===== config.mk =====
export PLATFORM = asap7
export DESIGN_NAME = dmem_arbiter
export DESIGN_NICKNAME = d
export VERILOG_FILES = /design/src/rtl/dmem_arbiter.sv
export SDC_FILE = /design/constraint.sdc
export NUM_CORES = 1
export LEC_CHECK = 0
export BUFFER_PORTS_ARGS = -buffer_cell BUFx2_ASAP7_75t_R
export CORE_ASPECT_RATIO = 1.1
export CORE_UTILIZATION = 30
export CORNER = TC
export DETAILED_ROUTE_END_ITERATION = 8
export PLACE_DENSITY = 0.71
export SYNTH_ARGS = -nofsm -noshare
export SYNTH_HDL_FRONTEND = slang
export SYNTH_SLANG_ARGS = --single-unit

===== constraint.sdc =====
# times in ps, capacitances in fF
create_clock -name clk -period 470 [get_ports clk]
set_input_delay 0 -clock clk [delete_from_list [all_inputs] [get_ports clk]]
set_output_delay 0 -clock clk [all_outputs]
set_load 1 [all_outputs]

===== src/rtl/dmem_arbiter.sv =====
`default_nettype none
// +----------------------------------------------------------------------------+
// | dmem_arbiter: round-robin, burst-bounded arbiter for the 256x16 sample     |
// | memory. Optional macro DMEM_ARB_STATS_EN adds conflict_cnt. Rev 1.0        |
// +----------------------------------------------------------------------------+
module dmem_arbiter #(
  parameter int AW        = 8,
  parameter int DW        = 16,
  parameter int MAX_BURST = 4
) (
  input  logic          clk,
  input  logic          rst_n,
  input  logic          a_req,
  input  logic          a_wmode,
  input  logic [AW-1:0] a_addr,
  input  logic [DW-1:0] a_wdata,
  output logic          a_gnt,
  output logic          a_rvalid,
  output logic [DW-1:0] a_rdata,
  input  logic          b_req,
  input  logic          b_wmode,
  input  logic [AW-1:0] b_addr,
  input  logic [DW-1:0] b_wdata,
  output logic          b_gnt,
  output logic          b_rvalid,
  output logic [DW-1:0] b_rdata,
  output logic          mem_en,
  output logic          mem_wmode,
  output logic [AW-1:0] mem_addr,
  output logic [DW-1:0] mem_wdata,
  input  logic [DW-1:0] mem_rdata
`ifdef DMEM_ARB_STATS_EN
  ,
  output logic [15:0]   conflict_cnt
`endif
);

  localparam int CW = $clog2(MAX_BURST + 1);

  typedef enum logic [1:0] {
    ST_NONE  = 2'd0,
    ST_OWN_A = 2'd1,
    ST_OWN_B = 2'd2
  } owner_t;

  owner_t        owner_q, owner_nxt;
  logic [CW-1:0] cnt_q, cnt_nxt;
  logic          last_b_q, last_b_nxt;
  logic          burst_full;

  always_ff @(posedge clk or negedge rst_n) begin
    if (!rst_n) begin
      owner_q  <= ST_NONE;
      cnt_q    <= '0;
      last_b_q <= 1'b1;
      a_rvalid <= 1'b0;
      b_rvalid <= 1'b0;
    end else begin
      owner_q  <= owner_nxt;
      cnt_q    <= cnt_nxt;
      last_b_q <= last_b_nxt;
      a_rvalid <= a_gnt & ~a_wmode;
      b_rvalid <= b_gnt & ~b_wmode;
    end
  end

  always_comb begin
    a_gnt      = 1'b0;
    b_gnt      = 1'b0;
    owner_nxt  = ST_NONE;
    cnt_nxt    = '0;
    last_b_nxt = last_b_q;
    burst_full = (cnt_q == CW'(MAX_BURST));

    // The owner keeps the port until its burst is spent and the other side waits.
    unique case (owner_q)
      ST_OWN_A: begin
        if (a_req && (!burst_full || !b_req)) a_gnt = 1'b1;
        else if (b_req)                       b_gnt = 1'b1;
      end
      ST_OWN_B: begin
        if (b_req && (!burst_full || !a_req)) b_gnt = 1'b1;
        else if (a_req)                       a_gnt = 1'b1;
      end
      default: begin
        if (a_req && (!b_req || last_b_q)) a_gnt = 1'b1;
        else if (b_req)                    b_gnt = 1'b1;
      end
    endcase

    if (a_gnt) begin
      owner_nxt  = ST_OWN_A;
      last_b_nxt = 1'b0;
      if (owner_q == ST_OWN_A) cnt_nxt = burst_full ? cnt_q : cnt_q + CW'(1);
      else                     cnt_nxt = CW'(1);
    end else if (b_gnt) begin
      owner_nxt  = ST_OWN_B;
      last_b_nxt = 1'b1;
      if (owner_q == ST_OWN_B) cnt_nxt = burst_full ? cnt_q : cnt_q + CW'(1);
      else                     cnt_nxt = CW'(1);
    end
  end

  // Idle cycles present port A's fields on the memory bus.
  assign mem_en    = a_gnt | b_gnt;
  assign mem_wmode = b_gnt ? b_wmode : a_wmode;
  assign mem_addr  = b_gnt ? b_addr  : a_addr;
  assign mem_wdata = b_gnt ? b_wdata : a_wdata;
  assign a_rdata   = mem_rdata;
  assign b_rdata   = mem_rdata;

`ifdef DMEM_ARB_STATS_EN
  always_ff @(posedge clk or negedge rst_n) begin
    if (!rst_n) begin
      conflict_cnt <= '0;
    end else if (a_req && b_req && (a_gnt ^ b_gnt) && (conflict_cnt != 16'hFFFF)) begin
      conflict_cnt <= conflict_cnt + 16'd1;
    end
  end
`endif

endmodule
`default_nettype wire


==> metrics.txt, run 1 <==
outcome finished, final reports clean; combinational power share 0.600; vias in the first global route 1373; worst r2r path cells 5; core area 46.25 um^2; overall routed net length 374 um; M3 wire len 133 um; Sequential Power Share 0.240; design area 20.09 um^2; GRT Total Usage 0.05505; Die ar. 80.69 um^2; largest net degree at the start of global routing 30; HP Class input port to output pin; CTS clk-pin slew, worst paths 16 ps; first-pass GRT wire length 575 um; RR Endpoint b_rvalid; fin crit share 0.8154; Post-Synthesis Cells 139; CTS tree built; Via Count 1419; Worst-Margin Slew 199.5 ps; leakage power figure 15.04 nW; crit path capture type output pin; slew margin rel. 0.3765; cell count along the critical path 6; Detailed Route Iter0 Violations 4; CTS root buf BUFx2; diode count 0; clock period minus worst slack 383.2 ps; Final Hold Vio Count 0; Layout area overhead 37.39%; Synth cell types 24; setup_tns 0 ps; CP Launch Type register; Initial Util 0.3162; Worst path slowest cell DFFASRHQNx1; post-DR vias/cell 5.676; CTS buffer count 3; grt ovf 0; Setup Viol. Count Final 0; M4 Wirelength 53 um; CP Cell Sequence NAND2x1 -> OA211x2 -> OA31x2 -> NOR2x2 -> AO21x1 -> BUFx2; global placement routability congestion 0.5119; Mapped Area 14.62 um^2; Avg Cell Area, Syn 0.1052 um^2; CP Class register to output pin; Finished Core Util 0.4344; fraction of layout cells with a size suffix above 1 0.6818; worst path required time 470 ps; largest driver fanout on the critical path 29; Arr. time, crit path 383 ps; clock skew 2.064 ps; WP buf/inv 1; synth warn 1; Power Dens Cells 4071 mW/mm^2; Rows 26; die width 8.656 um; number of I/O pins 132; # DRC 0; Max-Cap Viols 0; setup repair bufs after CTS 0; internal power consumption 0.05277 mW; M2 WL 138 um; Sw Share 0.3547; Die Y 9.322 um; DR pass1 iterations 2; Clock Tree Buf Depth 2; Max rail drop VDD 0.0006938 V; CP delay by family, top compound AO/OA/AOI/OAI gates; sequential share of the synthesized area 0.2074; hold worst-path end b_rdata[5]; f_max 2609 MHz; reg2reg start cnt_q[0]; number of buffers added on ports 83; DR WL/cell 1.496 um; Slew Limit Fails 0; H-tree depth reported by CTS 1; Largest stage delay, worst path 80 ps; Crit. Startpoint cnt_q[0]; nets 270; area post-placement 19.44 um^2; Sw Pwr 0.02902 mW; # clock sinks 8; Clock Latency Late Sink 37 ps; R2R Setup Slk 136 ps; antenna viol nets, final 0; hpwl dp 305.9 um; synthesized flop and latch total 8; part of the power in the clock network 0.160; RSZ-0062 raised after global routing false; Hold Path Stages 0; hold path start mem_rdata[5]
synth_stat cells, drive strengths merged:
master,count,area (um^2)
OA211,2,0.2333
AO21,27,2.362
INV,12,0.5540
AND2,6,0.5249
BUF,40,3.062
DFFASRHQN,8,3.033
OA31,1,0.2187
AND3,3,0.2624
OR2,1,0.08748
NOR2,1,0.1458
TIEHI,1,0.04374
AO33,1,0.1458
OA21,26,2.654
NAND2,2,0.1750
XOR2,1,0.1604
AND5,1,0.2916
OAI21,2,0.2333
OR4,1,0.1021
OR3,2,0.1750
XNOR2,1,0.1604
worst max-delay path by stage:
stage / endpoint
after floorplan: cnt_q[0]
after global placement: mem_wdata[7]
after detailed placement: mem_wdata[14]
after CTS: mem_wdata[14]
after global routing: mem_wdata[14]
final: mem_wdata[14]
power by group through the flow:
stage	clock network, mW	registers [mW]	logic, mW
global placement	0	0.0200	0.0483
detailed placement	0	0.0200	0.0486
CTS	0.0134	0.0197	0.0496
global route	0.0144	0.0198	0.0515
floorplan	0	0.0198	0.0366
finish	0.0131	0.0197	0.0490
kinds of logic after synthesis:
| kind of cell | share of synthesized area |
|---|---|
| xor gates and xnor gates | 0.02193 |
| DFF | 0.2074 |
| AOI/OAI and AO/OA | 0.3998 |
| buffers and inverters | 0.2473 |
| other | 0.002991 |
| and+or+nand+nor | 0.1206 |
layout make-up:
class | instances | area, um^2
sequential | 8 | 3.033
clock buffer | 3 | 0.2187
tap | 52 | 1.516
fill | 264 | 26.16
inverter | 12 | 0.5540
multi-input combinational | 78 | 7.932
tie | 8 | 0.3499
timing repair buffer | 89 | 6.488
timing repair:
item,4_1_cts,5_1_grt
gates resized for setup,0,0
hold buffers,6,0
endpoints found under the hold margin,11,0
registers in the layout, indices dropped and copies added (netlist names):
| register | flops |
|---|---|
| cnt_q | 3 |
| last_b_q | 1 |
| owner_q | 2 |
| b_rvalid | 1 |
| a_rvalid | 1 |
layout by cell type (no fill, tap or decap), drive strengths merged:
master	count
AND2	6
AND3	3
AND5	1
AO21	27
AO33	1
BUF	92
DFFASRHQN	8
INV	12
NAND2	2
NOR2	1
OA21	26
OA211	2
OA31	1
OAI21	2
OR2	1
OR3	2
OR4	1
TIEHI	8
XNOR2	1
XOR2	1
per-layer routing:
layer  track usage  share of wire
M6        0.002415              0
M4         0.02918           0.14
M2          0.1181           0.37
M7               0              0
M3         0.08108           0.36
M5         0.04739           0.13
stage by stage:
step	setup slack [ps]	hold slack [ps]	power (mW)	cells
finish	86.77	0.03025	0.08180	250
global route	64.72	0.03666	0.08578	250
CTS	84.52	0.03001	0.08262	250
detailed placement	128.0	0.03001	0.06855	241
global placement	132.8	0.03001	0.06835	241
floorplan	210.5	-26.67	0.05642	146
No activity file was read; power rests on OpenSTA's default activity.
==> inputs of run 2 (changes only) <==
--- a/config.mk
+++ b/config.mk
@@ -5,12 +5,12 @@
 export SDC_FILE = /design/constraint.sdc
 export NUM_CORES = 1
 export LEC_CHECK = 0
+export ABC_AREA = 1
 export BUFFER_PORTS_ARGS = -buffer_cell BUFx2_ASAP7_75t_R
 export CORE_ASPECT_RATIO = 1.1
 export CORE_UTILIZATION = 30
 export CORNER = TC
 export DETAILED_ROUTE_END_ITERATION = 8
-export PLACE_DENSITY = 0.71
 export SYNTH_ARGS = -nofsm -noshare
 export SYNTH_HDL_FRONTEND = slang
 export SYNTH_SLANG_ARGS = --single-unit
==> constraint.sdc (replaced) <==
# times in ps, capacitances in fF
create_clock -name clk -period 312 [get_ports clk]
set_input_delay 0 -clock clk [delete_from_list [all_inputs] [get_ports clk]]
set_output_delay 0 -clock clk [all_outputs]
set_load 1 [all_outputs]
==> run 2 against run 1 <==
Synthesized cell count rose by 32%. Combinational power rose to 7.4 times the previous value. Flip-flop and latch count did not move. Clock skew rose by 0.17 ps. Design area rose by 45%. Die area rose by 43%. Critical path type unchanged. Via count rose by 24%. Wire length rose by 35%.
==> metrics.txt, run 2 <==
Max rail drop VDD 0.002549 V (+270%); clock period minus worst slack 299.6 ps; synth warn 1 (unchanged); number of buffers added on ports 83 (unchanged); Clock Latency Late Sink 37 ps (about the same); CP Class register to output pin; Synth top cells by count 32 x BUFx2, 32 x OAI21x1, 28 x NAND3x1; area share of the largest cell type after synthesis 0.1966 (-0.01082); grt ovf 0 (unchanged); Max-Cap Viols 0 (unchanged); RSZ-0062 raised after global routing false; largest driver fanout on the critical path 12 (-59%); footprint of the multi-input gates 14.67 um^2 (+85%); crit path capture type output pin; outcome finished, final reports clean; Initial Util 0.3104 (-0.005846); Slew Limit Fails 0 (unchanged); diode count 0 (unchanged); global placement routability congestion 0.5245 (+2.5%); vias in the first global route 1785 (+30%); commonest non-fill, non-tap cell in the layout BUFx2; biggest area consumer among synthesized cells NAND3x1; Clock Tree Buf Depth 2 (unchanged); Detailed Route Iter0 Violations 52 (+48); Synth area leaders NAND3x1 20%, OAI21x1 16%, DFFASRHQNx1 13%, NAND2x2 11%, BUFx2 10%; M3 wire len 226 um (+70%); HP Class input port to output pin; design area 29.20 um^2 (+45%); largest net degree at the start of global routing 14 (-53%); Mapped Area 22.85 um^2 (+56%); clock skew 2.234 ps (+0.1699 ps); Die Y 11.15 um (+20%); CTS tree built; Setup Viol. Count Final 0 (unchanged); CTS buffer count 3 (unchanged); post-DR vias/cell 5.484 (-3.4%); antenna viol nets, final 0 (unchanged); # clock sinks 8 (unchanged); leakage power figure 21.11 nW (+40%); nets 326 (+21%); Final Hold Vio Count 0 (unchanged); die width 10.32 um (+19%); core area 73.61 um^2 (+59%); H-tree depth reported by CTS 1 (unchanged); Hold Path Stages 0 (unchanged); biggest regs cnt_q: 3 flops, owner_q: 2 flops; R2R Setup Slk 63 ps (-73 ps); Crit. Startpoint cnt_q[0]; Power Dens Cells 15060 mW/mm^2 (+270%); DR WL/cell 1.575 um (+5.3%); Layout area overhead 27.82%; reg2reg start owner_q[1]; slew margin rel. 0.7782 (+0.4017); Arr. time, crit path 300 ps (-84 ps); RR Endpoint cnt_q[0]; # DRC 0 (unchanged); post-place setup slack 41.26 ps (-86.74 ps); fin crit share 0.9601; CTS clk-pin slew, worst paths 14 ps (about the same); worst r2r path cells 6 (+1); Most flops, register cnt_q; Rows 33 (+27%); Reg area 3.033 um^2 (unchanged); Worst-Margin Slew 70.97 ps (-128.6 ps); worst setup path end mem_wdata[12]; Avg Cell Area, Syn 0.1248 um^2 (+19%); area post-placement 27.86 um^2 (+43%); Async SR Flop Fraction 1.000 (unchanged); synthesized flop and latch total 8 (unchanged); f_max 3338 MHz; first-pass GRT wire length 809 um (+41%); Top FF cell, synth DFFASRHQNx1; GRT Total Usage 0.05391 (-0.001145); sequential share of the synthesized area 0.1327 (-0.07464); number of I/O pins 132 (unchanged); # fillers 377 (+43%); hpwl dp 428.1 um (+40%); worst path required time 312 ps (-158 ps); Post-Synthesis Cells 183 (+32%); overall routed net length 504 um (+35%); Via Count 1755 (+24%); Synth cell types 23 (-4.2%); Die ar. 115.1 um^2 (+43%); fraction of layout cells with a size suffix above 1 0.5276 (-0.1543); commonest cells after routing, fill and taps aside 93 x BUFx2, 32 x OAI21x1, 28 x NAND3x1, 18 x NAND2x2, 17 x NAND2x1; M4 Wirelength 56 um (+5.7%); setup ws final 12.44 ps (-74.33 ps); M2 WL 177 um (+28%); DR pass1 iterations 4 (+2); CTS root buf BUFx2; max reg flops 3 (unchanged); CP Launch Type register
run 2: changes by cell type in the layout (fill, tap and decap cells not counted), moves of 7 or more:
cell	before	now
OAI21x1	2	32
NAND3x1	0	28
OA21x2	26	0
AO21x1	27	2
NAND2x2	0	18
NAND2x1	2	17
NOR2x1	0	8
BUFx3	0	7
BUFx6f	0	7
run 2: cells by family (layout without fill, tap and decap cells):
kind of cell           after synthesis  in the layout  synth area share
AO/OA/AOI/OAI                       40             40            0.2042
XOR/XNOR                             1              1          0.007020
buffers and inverters               58            122            0.2234
flip-flops                           8              8            0.1327
other                                1              8          0.001914
AND/OR/NAND/NOR                     75             75            0.4308
run 2: layout make-up:
type,instances,area share
Multi-Input combinational cell,116,0.5022
Timing Repair Buffer,104,0.2806
Tie cell,8,0.01198
Clock buffer,3,0.007489
Inverter,15,0.02796
Sequential cell,8,0.1038
Tap cell,66,0.06590
run 2: metal layers:
metal  part of all wire  vias up  track usage
M1                    -      694            -
M2                 0.35      863       0.1103
M3                 0.45      114       0.1026
M4                 0.11       75      0.02319
M5                0.083        9      0.02690
M6                    0        0     0.001658
M7                    0        -            0
run 2: timing repair:
item,4_1_cts,5_1_grt
setup endpoints to repair,9,25
gates resized for setup,0,6
hold buffers,7,0
setup buffers,2,3
endpoints found under the hold margin,10,0
pin swaps,0,2
run 2: worst min-delay path by stage:
stage | from | endpoint
floorplan | rst_n | last_b_q
global placement | mem_rdata[13] | a_rdata[13]
detailed placement | mem_rdata[13] | a_rdata[13]
CTS | mem_rdata[13] | a_rdata[13]
global route | mem_rdata[11] | a_rdata[11]
finish | mem_rdata[1] | a_rdata[1]
run 2: critical path, stage by stage (launching register included):
cell	delay [ps]
DFFASRHQNx1	75
NAND2x2	27
NOR2x2	17
AOI21x1	24
NAND2x2	24
BUFx6f	32
NAND3x1	27
NAND2x2	10
BUFx2	20
run 2: per-stage QoR:
stage	utilization	setup TNS [ps]	instances	hold slack [ps]	total power, mW
floorplan	-	0	190	-26.67	0.3461
global placement	0.3785	0	305	0.03001	0.4044
detailed placement	0.3785	0	305	0.03001	0.4065
CTS	0.3916	-0.3166	317	0.03001	0.4360
global route	0.3967	0	320	0.03497	0.4604
finish	0.3967	0	320	0.03049	0.4398
run 2: report_power, final:
part / internal [mW] / leakage [nW] / switching [mW]
registers: 0.0440 / 1.29 / 0.0140
logic: 0.156 / 19.6 / 0.206
clock network: 0.00982 / 0.205 / 0.00984
total: 0.210 / 21.1 / 0.230
==> inputs of run 3 (changes only) <==
--- a/config.mk
+++ b/config.mk
@@ -6,7 +6,7 @@
 export NUM_CORES = 1
 export LEC_CHECK = 0
 export ABC_AREA = 1
-export BUFFER_PORTS_ARGS = -buffer_cell BUFx2_ASAP7_75t_R
+export BUFFER_PORTS_ARGS = -buffer_cell BUFx4_ASAP7_75t_R
 export CORE_ASPECT_RATIO = 1.1
 export CORE_UTILIZATION = 30
 export CORNER = TC
==> run 3 against run 2 <==
Setup slack improved by 0.96 ps. Critical path type unchanged. Via count increased by 1.3%. Power increased by 12%. Fmax increased by 0.32%. Cell count increased by 2.5%. Register-to-register slack got worse by 5 ps. Largest cell class unchanged.
==> metrics.txt, run 3 (same netlist as run 2, synthesis figures left out) <==
outcome finished, final reports clean; Pwr Total 0.4912 mW (+12%); Die Y 11.15 um (unchanged); number of I/O pins 132 (unchanged); Die ar. 115.1 um^2 (unchanged); overall routed net length 499 um (-0.99%); Detailed Route Iter0 Violations 23 (-56%); fraction of layout cells with a size suffix above 1 0.5420 (+0.01443); placed instance count 309 (+1.3%); core area 73.61 um^2 (unchanged); f_max 3349 MHz (+0.32%); Max rail drop VDD 0.003616 V (+42%); Clock Latency Late Sink 36 ps (about the same); Sw Share 0.4712 (-0.05217); largest driver fanout on the critical path 10 (-2); diode count 0 (unchanged); Fin Hold WS 0.03049 ps (unchanged); Worst path slowest cell DFFASRHQNx1; Via Count 1778 (+1.3%); antenna viol nets, final 0 (unchanged); setup_tns 0 ps (unchanged); CTS tree built; Finished Core Util 0.4407 (+0.04397); number of buffers added on ports 83 (unchanged); design area 32.44 um^2 (+11%); Clock Tree Buf Depth 2 (unchanged); HP Class input port to output pin; die width 10.32 um (unchanged); Power Dens Cells 15140 mW/mm^2 (+0.55%); nets 334 (+2.5%); internal power consumption 0.2597 mW (+24%); CTS root buf BUFx2; Setup Viol. Count Final 0 (unchanged); Sequential Power Share 0.115 (-0.017); Worst-Margin Slew 58.25 ps (-12.72 ps); Most flops, register cnt_q; DR pass1 iterations 2 (-2); clock period minus worst slack 298.6 ps (-0.9642 ps); CP Class register to output pin; largest net degree at the start of global routing 18 (+4); biggest regs cnt_q: 3 flops, owner_q: 2 flops; worst path required time 312 ps (about the same); commonest cells after routing, fill and taps aside 83 x BUFx4, 32 x OAI21x1, 28 x NAND3x1, 18 x NAND2x2, 17 x NAND2x1; CTS clk-pin slew, worst paths 14 ps (about the same); commonest non-fill, non-tap cell in the layout BUFx4; global placement routability congestion 0.5364 (+2.3%); CP delay by family, top buffers and inverters; area post-placement 30.81 um^2 (+11%); post-DR vias/cell 5.421 (-1.2%); CTS buffer count 3 (unchanged); Slew Limit Fails 0 (unchanged); DR WL/cell 1.521 um (-3.4%); RSZ-0062 raised after global routing false; slew margin rel. 0.8180 (+0.03976); Initial Util 0.3104 (unchanged); post-place setup slack 33.89 ps (-7.365 ps); GRT Total Usage 0.05451 (+0.0006046); combinational power share 0.846 (+0.022); setup ws final 13.40 ps (+0.9642 ps); # clock sinks 8 (unchanged); leakage power figure 26.80 nW (+27%); Largest stage delay, worst path 74 ps (about the same); Layout area overhead 41.99%; Rows 33 (unchanged); H-tree depth reported by CTS 1 (unchanged); WP buf/inv 3 (+1); crit path capture type output pin; part of the power in the clock network 0.039 (-0.006); grt ovf 0 (unchanged); fin crit share 0.9570 (-0.003090); max reg flops 3 (unchanged); Arr. time, crit path 299 ps (about the same); Sw Pwr 0.2314 mW (+0.56%); CP Cell Sequence BUFx3 -> NAND2x2 -> AOI211x1 -> BUFx3 -> OAI21x1 -> NAND2x2 -> BUFx4; Max-Cap Viols 0 (unchanged); non-filler instance count after layout 328 (+2.5%); hpwl dp 433.2 um (+1.2%); clock skew 1.799 ps (-0.4347 ps); CP Launch Type register; first-pass GRT wire length 833 um (+3.0%); vias in the first global route 1839 (+3.0%); # DRC 0 (unchanged); Final Hold Vio Count 0 (unchanged)
[run 3: changes by cell type in the layout (fill, tap and decap cells not counted)]
cell / before / now
BUFx3: 7 / 13
BUFx6f: 7 / 9
BUFx4: 0 / 83
BUFx2: 93 / 10
[run 3: cell type report]
cell class                 instances  area (um^2)
fill                             407        41.17
multi-input combinational        116        14.67
timing repair buffer             112        11.43
sequential                         8        3.033
tap                               66        1.925
inverter                          15       0.8165
tie                                8       0.3499
clock buffer                       3       0.2187
[run 3: routing by layer]
layer / vias to the layer above / global-route usage / routed length (um)
M3: 111 / 0.1058 / 233
M6: 0 / 0.001658 / 0
M4: 81 / 0.01523 / 40
M1: 710 / - / -
M7: - / 0 / 0
M2: 867 / 0.1201 / 188
M5: 9 / 0.02284 / 37
[run 3: final timing paths]
| kind | cells past startpoint | slack (ps) | to | start |
|---|---|---|---|---|
| setup / recovery | 7 | 13 | mem_wdata[0] | owner_q[0] |
| hold / removal | 0 | 0.03 | a_rdata[1] | mem_rdata[1] |
| setup reg to reg | 6 | 58 | cnt_q[2] | cnt_q[0] |
| hold reg to reg | 1 | 56 | last_b_q | last_b_q |
| max in group asynchronous | 4 | 269 | last_b_q | rst_n |
| min in group asynchronous | 4 | 12 | a_rvalid | rst_n |
[run 3: power by group through the flow]
stage / sequential, mW / clock [mW] / combinational (mW)
after floorplan: 0.0589 / 0 / 0.287
after global placement: 0.0626 / 0 / 0.389
after detailed placement: 0.0628 / 0 / 0.391
after CTS: 0.0567 / 0.0194 / 0.415
after global routing: 0.0573 / 0.0208 / 0.437
final: 0.0564 / 0.0191 / 0.416
[run 3: repair_timing]
action,CTS,global route
pin swaps,3,2
setup endpoints to repair,25,24
hold buffers,7,0
hold endpoints to repair,10,0
resized for setup,1,2
setup buffers,6,3
